**src/rtl/vga_pkg.sv**
```systemverilog
// ============================================================================
// vga_pkg: 640x480@60 timing constants and widths shared by the display path
// Rev 1.0
// ============================================================================
`default_nettype none

package vga_pkg;

    localparam int H_ACTIVE = 640;
    localparam int H_FP     = 16;
    localparam int H_SYNC   = 96;
    localparam int H_BP     = 48;
    localparam int H_TOTAL  = H_ACTIVE + H_FP + H_SYNC + H_BP;

    localparam int V_ACTIVE = 480;
    localparam int V_FP     = 10;
    localparam int V_SYNC   = 2;
    localparam int V_BP     = 33;
    localparam int V_TOTAL  = V_ACTIVE + V_FP + V_SYNC + V_BP;

    localparam int CLK_DIV  = 4;

    localparam int CNT_W    = 10;
    localparam int COLOR_W  = 12;
    localparam int X_W      = 10;
    localparam int Y_W      = 9;

    localparam logic [COLOR_W-1:0] BLACK = 12'h000;

    // Inclusive window test used for both sync pulses.
    function automatic logic in_window(input logic [CNT_W-1:0] val,
                                       input logic [CNT_W-1:0] lo,
                                       input logic [CNT_W-1:0] hi);
        return (val >= lo) && (val <= hi);
    endfunction

endpackage

`default_nettype wire

```
**src/rtl/vga_scan_wrap_counter.sv**
```systemverilog
// ============================================================================
// wrap_counter: enabled modulo-MOD counter with a single-cycle wrap strobe
// Rev 1.0
// ============================================================================
`default_nettype none

module wrap_counter #(
    parameter int MOD = 4,
    parameter int W   = 2
) (
    input  logic         clk,
    input  logic         rst_n,
    input  logic         en,
    output logic [W-1:0] cnt,
    output logic         wrap
);

    localparam logic [W-1:0] LAST = W'(MOD - 1);

    // Wrap is qualified by enable so it can chain directly into the next stage.
    assign wrap = en && (cnt == LAST);

    always_ff @(posedge clk or negedge rst_n) begin
        if (!rst_n) begin
            cnt <= '0;
        end else if (en) begin
            cnt <= (cnt == LAST) ? '0 : cnt + W'(1);
        end
    end

endmodule

`default_nettype wire

```
**src/rtl/vga_scan.sv**
```systemverilog
// ============================================================================
// vga_scan: VGA scan generator with registered, blanked RGB444 and sync outputs
// Rev 1.0
// ============================================================================
`default_nettype none

module vga_scan
    import vga_pkg::*;
#(
    parameter int H_ACTIVE = vga_pkg::H_ACTIVE,
    parameter int H_FP     = vga_pkg::H_FP,
    parameter int H_SYNC   = vga_pkg::H_SYNC,
    parameter int H_BP     = vga_pkg::H_BP,
    parameter int V_ACTIVE = vga_pkg::V_ACTIVE,
    parameter int V_FP     = vga_pkg::V_FP,
    parameter int V_SYNC   = vga_pkg::V_SYNC,
    parameter int V_BP     = vga_pkg::V_BP,
    parameter int CLK_DIV  = vga_pkg::CLK_DIV
) (
    input  logic               clk,
    input  logic               rst_n,
    input  logic [COLOR_W-1:0] color,
    output logic [X_W-1:0]     x,
    output logic [Y_W-1:0]     y,
    output logic               active,
    output logic [3:0]         r,
    output logic [3:0]         g,
    output logic [3:0]         b,
    output logic               hs,
    output logic               vs,
    output logic               frame_tick
);

    localparam int H_TOT = H_ACTIVE + H_FP + H_SYNC + H_BP;
    localparam int V_TOT = V_ACTIVE + V_FP + V_SYNC + V_BP;
    localparam int DIV_W = (CLK_DIV > 1) ? $clog2(CLK_DIV) : 1;

    localparam logic [DIV_W-1:0] DIV_LAST = DIV_W'(CLK_DIV - 1);
    localparam logic [CNT_W-1:0] H_ACT_C  = CNT_W'(H_ACTIVE);
    localparam logic [CNT_W-1:0] V_ACT_C  = CNT_W'(V_ACTIVE);
    localparam logic [CNT_W-1:0] HS_START = CNT_W'(H_ACTIVE + H_FP);
    localparam logic [CNT_W-1:0] HS_END   = CNT_W'(H_ACTIVE + H_FP + H_SYNC - 1);
    localparam logic [CNT_W-1:0] VS_START = CNT_W'(V_ACTIVE + V_FP);
    localparam logic [CNT_W-1:0] VS_END   = CNT_W'(V_ACTIVE + V_FP + V_SYNC - 1);

    logic [DIV_W-1:0]   div_cnt;
    logic               div_wrap;
    logic               pix_en;
    logic [CNT_W-1:0]   h_cnt;
    logic               h_wrap;
    logic [CNT_W-1:0]   v_cnt;
    logic               v_wrap;
    logic [COLOR_W-1:0] rgb_reg;

    wrap_counter #(.MOD(CLK_DIV), .W(DIV_W)) u_div (
        .clk   (clk),
        .rst_n (rst_n),
        .en    (1'b1),
        .cnt   (div_cnt),
        .wrap  (div_wrap)
    );

    // The divider is free-running, so both terms are equivalent; the count
    // compare keeps the pixel phase explicit.
    assign pix_en = div_wrap && (div_cnt == DIV_LAST);

    wrap_counter #(.MOD(H_TOT), .W(CNT_W)) u_h (
        .clk   (clk),
        .rst_n (rst_n),
        .en    (pix_en),
        .cnt   (h_cnt),
        .wrap  (h_wrap)
    );

    wrap_counter #(.MOD(V_TOT), .W(CNT_W)) u_v (
        .clk   (clk),
        .rst_n (rst_n),
        .en    (h_wrap),
        .cnt   (v_cnt),
        .wrap  (v_wrap)
    );

    assign x      = h_cnt[X_W-1:0];
    assign y      = v_cnt[Y_W-1:0];
    assign active = (h_cnt < H_ACT_C) && (v_cnt < V_ACT_C);

    // Colour and syncs are registered on the same pix_en so they share one lag.
    always_ff @(posedge clk or negedge rst_n) begin
        if (!rst_n) begin
            rgb_reg <= BLACK;
            hs      <= 1'b1;
            vs      <= 1'b1;
        end else if (pix_en) begin
            rgb_reg <= active ? color : BLACK;
            hs      <= ~in_window(h_cnt, HS_START, HS_END);
            vs      <= ~in_window(v_cnt, VS_START, VS_END);
        end
    end

    always_ff @(posedge clk or negedge rst_n) begin
        if (!rst_n) begin
            frame_tick <= 1'b0;
        end else begin
            frame_tick <= v_wrap;
        end
    end

    assign r = rgb_reg[11:8];
    assign g = rgb_reg[7:4];
    assign b = rgb_reg[3:0];

endmodule

`default_nettype wire

```
**config.mk**
```make
export PLATFORM = ihp-sg13g2
export DESIGN_NAME = vga_scan
export DESIGN_NICKNAME = d
export VERILOG_FILES = /design/src/rtl/vga_pkg.sv /design/src/rtl/vga_scan_wrap_counter.sv /design/src/rtl/vga_scan.sv
export SDC_FILE = /design/constraint.sdc
export NUM_CORES = 1
export LEC_CHECK = 0
export BUFFER_PORTS_ARGS = -buffer_cell sg13g2_buf_2
export CORE_MARGIN = 18
export CORE_UTILIZATION = 45
export CTS_CLUSTER_DIAMETER = 50
export DETAILED_ROUTE_END_ITERATION = 7
export PLACE_DENSITY = 0.72
export SLEW_MARGIN = 40
export SYNTH_ARGS = -nofsm -noshare
export SYNTH_HDL_FRONTEND = slang
export SYNTH_HIERARCHICAL = 1
export SYNTH_SLANG_ARGS = --single-unit
```
**constraint.sdc**
```tcl
create_clock -name clk -period 3.9 [get_ports clk]
set_input_delay 0.585 -clock clk [delete_from_list [all_inputs] [get_ports clk]]
set_output_delay 0.585 -clock clk [all_outputs]
set_load 0.03 [all_outputs]
```
==> results.tsv, run 1 <==
metric	value	unit
outcome	finished, final reports clean	
timing.setup.tns	0	ns
fmax	466	MHz
slew_headroom	87.2	%
arrival	2.25	ns
critPathLaunch	u_div/cnt[0]	
ctsHoldBuffers	0	
antenna_found_initial	0	
worstHoldStart	rgb_reg[7]	
critPathCaptureType	register	
comb_power_share	19.0	%
post-route-min-period	2.15	ns
yosysMostFrequentCell	dfrbpq_1	
viasPerCell	5.63	
ys_types	27	
ios	49	
crit_path_max_fanout	7	
h-tree-depth	3	
p_leak	197	nW
instances_no_fill	238	
max-vdd-ir-drop	1920	uV
final_layout_size_suffix_gt1_share	25.6	%
reg2regPathDepth	10	
yosys.area.top_type	dfrbpq_1	
swShare	23.4	%
worstReg2RegStart	u_div/cnt[0]	
p_switching	0.000239	W
ant_nets	0	
route.metal3.wl	2.64	mm
cp-endpoint	u_v/cnt[9]	
grt_max_degree	9	
regArea	1810	um^2
cts.clk_slew.worst_paths	0.04	ns
max_stage_delay	0.29	ns
wirelength	5.46	mm
synth.area.top_cells	dfrbpq_1 (58%), nand2_1 (7.5%), xnor2_1 (5.6%), o21ai_1 (5.0%), xor2_1 (3.3%)	
min_path_type	register to register	
maxSlewViolCount	0	
power_frac_clock	16.6	%
drtIter0Drc	54	
hold_violations	0	
critPathKind	register to register	
tightest_slew	0.322	ns
vias	1341	
yosys_warnings	6	
synth.top_cell.area_share	58.3	%
clk_latency	0.22	ns
ys_seq_area_share	58.3	%
drv_fanout	0	
skew	0.00264	ns
route.metal4.wl	55	um
finalSetupViolCount	0	
die-area	14200	um^2
dpl.hpwl	4.25	mm
fp-row-count	21	
crit_required	4.01	ns
wire_per_inst	22.9	um
path_cells	and3_1 -> nand3_1 -> inv_4 -> and4_2 -> nand3_1 -> nor3_1 -> nand3_1 -> nor4_1 -> xnor2_1 -> nor2_1	
clockRootBuffer	buf_4	
total_power	0.00102	W
drv_cap	0	
drc_errors	0	
ys_ff_latch	37	
rrSetupSlack	1.75	ns
multiInputGateArea	1160	um^2
synth_ff_type	dfrbpq_1	
synth_common_cells	dfrbpq_1 (37), nand2_1 (32), o21ai_1 (17)	
grt_pass1_vias	1429	
core	6550	um^2
seqPwrFrac	64.3	%
fin_crit_sh	55.0	%
critPathLaunchType	register	
track_usage	5.63	%
largest_register_ff_count	12	
die_h	119	um
place_congestion	0.501	
p_per_area	274	nW/um^2
dr.pass1.iters	4	
power.internal	0.000781	W
cpMostUsedCell	nand3_1	
synthCells	167	
slowest_stage	nor3_1	
crit_cells	10	
drt-metal2-wl	2.77	mm
rsz0062_at_grt	false	
ctsLongestPathBuffers	2	
postCtsSetupRepairBufs	0	
clock-sinks	37	
cts_tree	built	
die_w	119	um
fin_nets	251	
path_buf_inv	1	
antenna_cells	0	
dp.cells	226	
overflow	0	
final_util	56.8	%
fillers	351	
reg2reg_to	u_v/cnt[9]	
avgSynthCellArea	18.6	um^2
portBuffers	48	
cts_made_buffers	9	
area_growth	19.7	%
cp_top_family	simple AND/OR/NAND/NOR gates	
start_util	47.5	%
ctsResizeCount	0	
grt_pass1_wl	8.72	mm
num_tap_cells	0	
netlist_area	3110	um^2
==> worst reg2reg max path: stages, from the launching register on <==
cell      delay (ns)
dfrbpq_1        0.23
and3_1          0.13
nand3_1         0.28
inv_4           0.08
and4_2          0.23
nand3_1         0.12
nor3_1          0.29
nand3_1         0.28
nor4_1          0.22
xnor2_1         0.13
nor2_1          0.04
==> cells in the final DEF, fill, tap and decap left out, drive strengths merged, types with 4 or more instances in the layout <==
| master | netlist | layout |
|---|---|---|
| xor2 | 7 | 7 |
| nor3 | 4 | 4 |
| inv | 9 | 12 |
| xnor2 | 12 | 12 |
| nand3 | 6 | 6 |
| nor2 | 8 | 8 |
| buf | 4 | 70 |
| dfrbpq | 37 | 37 |
| o21ai | 17 | 17 |
| nand2 | 33 | 33 |
| and3 | 6 | 6 |
| nand4 | 4 | 4 |
==> cell families after synthesis <==
| logic type | synth area share [%] |
|---|---|
| and+or+nand+nor | 22.1 |
| DFF | 58.3 |
| AOI/OAI and AO/OA | 6.30 |
| xor gates and xnor gates | 8.86 |
| buffers and inverters | 4.26 |
| other | 0.233 |
==> stage by stage <==
stage | setup slack, ns | instance area, um^2 | hold WS [ns]
final | 1.75 | 3720 | 0.281
after global routing | 1.50 | 3720 | 0.298
after CTS | 1.75 | 3720 | 0.286
after detailed placement | 1.77 | 3580 | 0.275
after global placement | 1.84 | 3580 | 0.270
after floorplan | 1.96 | 3130 | 0.269
==> routing by layer <==
layer	part of all wire [%]	track usage [%]
Metal5	0	0
Metal3	48	9.89
Metal2	51	12.9
Metal4	1.0	0
==> how the worst min path moves through the flow <==
stage                        end  slack [ns]  cells past startpoint
finish                rgb_reg[7]        0.28                      2
global route          rgb_reg[2]        0.30                      2
CTS                   rgb_reg[4]        0.29                      2
detailed placement    rgb_reg[4]        0.27                      2
global placement      rgb_reg[1]        0.27                      2
floorplan           u_div/cnt[1]        0.27                      1
==> final cells by class <==
| type | count | share of cell area, % |
|---|---|---|
| clock buffers | 9 | 3.51 |
| clock inverters | 3 | 0.438 |
| inverters | 9 | 1.46 |
| multi-input cells | 116 | 31.1 |
| flip-flops and latches | 37 | 48.7 |
| tie cells | 3 | 0.585 |
| repair buffers | 61 | 14.2 |
==> power by group through the flow <==
stage               Combinational [W]  Clock, W  Sequential, W
global route                 0.000211  0.000193       0.000663
CTS                          0.000198  0.000175       0.000657
global placement             0.000194         0       0.000663
finish                       0.000194  0.000170       0.000656
floorplan                   0.0000602         0       0.000717
detailed placement           0.000197         0       0.000663
(Power assumes the default switching activity.)
==> run 2: changes to the inputs <==
==> constraint.sdc (replaced) <==
create_clock -name clk -period 2.2 [get_ports clk]
set_input_delay 0.33 -clock clk [delete_from_list [all_inputs] [get_ports clk]]
set_output_delay 0.33 -clock clk [all_outputs]
set_load 0.03 [all_outputs]
==> run 2 against run 1 <==
  * Non-clock buffer count increased by 2
  * Sequential share of layout area decreased by 0.19 points
  * Design area increased by 0.39%
  * Worst hold slack got worse by 0.0064 ns
  * Core utilization increased by 0.22 points
  * Cell count increased by 0.84%
  * Clock skew increased by 0.0020 ns
  * Worst setup slack got worse by 1.4 ns
  * Sequential power increased by 77%
  * Power increased by 77%
  * Largest power group unchanged
==> results.tsv, run 2 (synthesis gave the netlist of run 1 again) <==
metric	value	unit
clock-sinks	37	
cts_tree	built	
ctsResizeCount	0	
layout_commonest_cell	buf_2	
cpMostUsedCell	nand3_1	
fin_nets	253	
clockRootBuffer	buf_4	
wire_per_inst	22.9	um
die-area	14200	um^2
cp_top_family	simple AND/OR/NAND/NOR gates	
dr.pass1.iters	4	
max-vdd-ir-drop	3350	uV
finalSetupViolCount	0	
rsz0062_at_grt	false	
num_tap_cells	0	
vias	1321	
p_leak	194	nW
final_cell_mix	buf_2 (48), dfrbpq_1 (37), nand2_1 (32)	
overflow	0	
grt_max_degree	9	
fin_crit_sh	85.5	%
critPathLaunchType	register	
max_stage_delay	0.22	ns
postCtsSetupRepairBufs	0	
antenna_cells	0	
arrival	1.99	ns
cts.clk_slew.worst_paths	0.04	ns
grt_pass1_wl	8.97	mm
place_congestion	0.479	
crit_required	2.31	ns
ctsHoldBuffers	0	
path_cells	and3_1 -> nand3_1 -> inv_4 -> and4_2 -> nand3_1 -> nor3_1 -> buf_1 -> nand3_1 -> nor4_1 -> xnor2_1 -> nor2_1	
crit_path_max_fanout	6	
drv_fanout	0	
track_usage	5.87	%
final_layout_size_suffix_gt1_share	25.4	%
die_h	119	um
antenna_found_initial	0	
ios	49	
core	6550	um^2
wirelength	5.49	mm
post-route-min-period	1.88	ns
dpl.hpwl	4.32	mm
largest_register_ff_count	12	
viasPerCell	5.50	
drtIter0Drc	78	
fmax	532	MHz
ant_nets	0	
timing.setup.tns	0	ns
h-tree-depth	3	
grt_pass1_vias	1412	
critPathCaptureType	register	
portBuffers	48	
drc_errors	0	
ctsLongestPathBuffers	2	
cts_made_buffers	9	
clk_latency	0.23	ns
fp-row-count	21	
slowest_stage	dfrbpq_1	
min_path_type	input pin to register	
slew_headroom	90.8	%
path_buf_inv	2	
maxSlewViolCount	0	
tightest_slew	0.232	ns
outcome	finished, final reports clean	
dp.cells	228	
start_util	47.5	%
die_w	119	um
area_growth	20.2	%
instances_no_fill	240	
hold_violations	0	
skew	0.00459	ns
critPathKind	register to register	
drv_cap	0	
p_per_area	484	nW/um^2
final_util	57.1	%
## run 2: cell count changes in the layout (fill, tap and decap cells not counted), sizes merged
cell  change
buf       +2
## run 2: final cells by class
class | instances | area, um^2
inverters | 9 | 54.4
clock inverters | 3 | 16.3
multi-input cells | 116 | 1160
flip-flops and latches | 37 | 1810
fillers | 358 | 2810
repair buffers | 63 | 544
tie cells | 3 | 21.8
clock buffers | 9 | 131
## run 2: per-layer routing
metal / vias to the layer above / GRT usage, % / routed length [um] / part of all wire (%)
Metal2: 583 / 14.1 / 2830 / 51
Metal5: - / 0 / 0 / 0
Metal1: 734 / - / - / -
Metal3: 4 / 9.89 / 2630 / 48
Metal4: 0 / 0 / 34 / 0.62
## run 2: tightest hold or removal path: stages
cell and delay (ns):
buf_2 0.06, nand2_1 0.03, o21ai_1 0.04
## run 2: through the flow
| step | instance area (um^2) | setup slack [ns] | hold WS, ns | power, W |
|---|---|---|---|---|
| CTS | 3740 | 0.302 | 0.265 | 0.00183 |
| finish | 3740 | 0.319 | 0.275 | 0.00181 |
| global route | 3740 | 0.138 | 0.254 | 0.00190 |
| global placement | 3590 | 0.375 | 0.271 | 0.00152 |
| detailed placement | 3590 | 0.309 | 0.276 | 0.00153 |
| floorplan | 3130 | 0.261 | 0.269 | 0.00138 |
## run 2: path summary, 6_finish.rpt
path	startpoint	depth (start not counted)	slack (ns)	end
max in group asynchronous	rst_n	3	1.37	rgb_reg[2]
min in group asynchronous	rst_n	1	0.29	u_h/cnt[6]
worst min-delay path	color[6]	3	0.27	rgb_reg[6]
worst max-delay path	u_div/cnt[0]	11	0.32	u_v/cnt[9]
worst max register to register	u_div/cnt[0]	11	0.32	u_v/cnt[9]
worst min register to register	rgb_reg[4]	2	0.27	rgb_reg[4]
## run 2: where the power goes
part           total (W)  switching [W]  internal (W)
clock network   0.000304       0.000150      0.000154
logic           0.000344       0.000221      0.000123
registers        0.00116      0.0000558       0.00111
total            0.00181       0.000427       0.00138
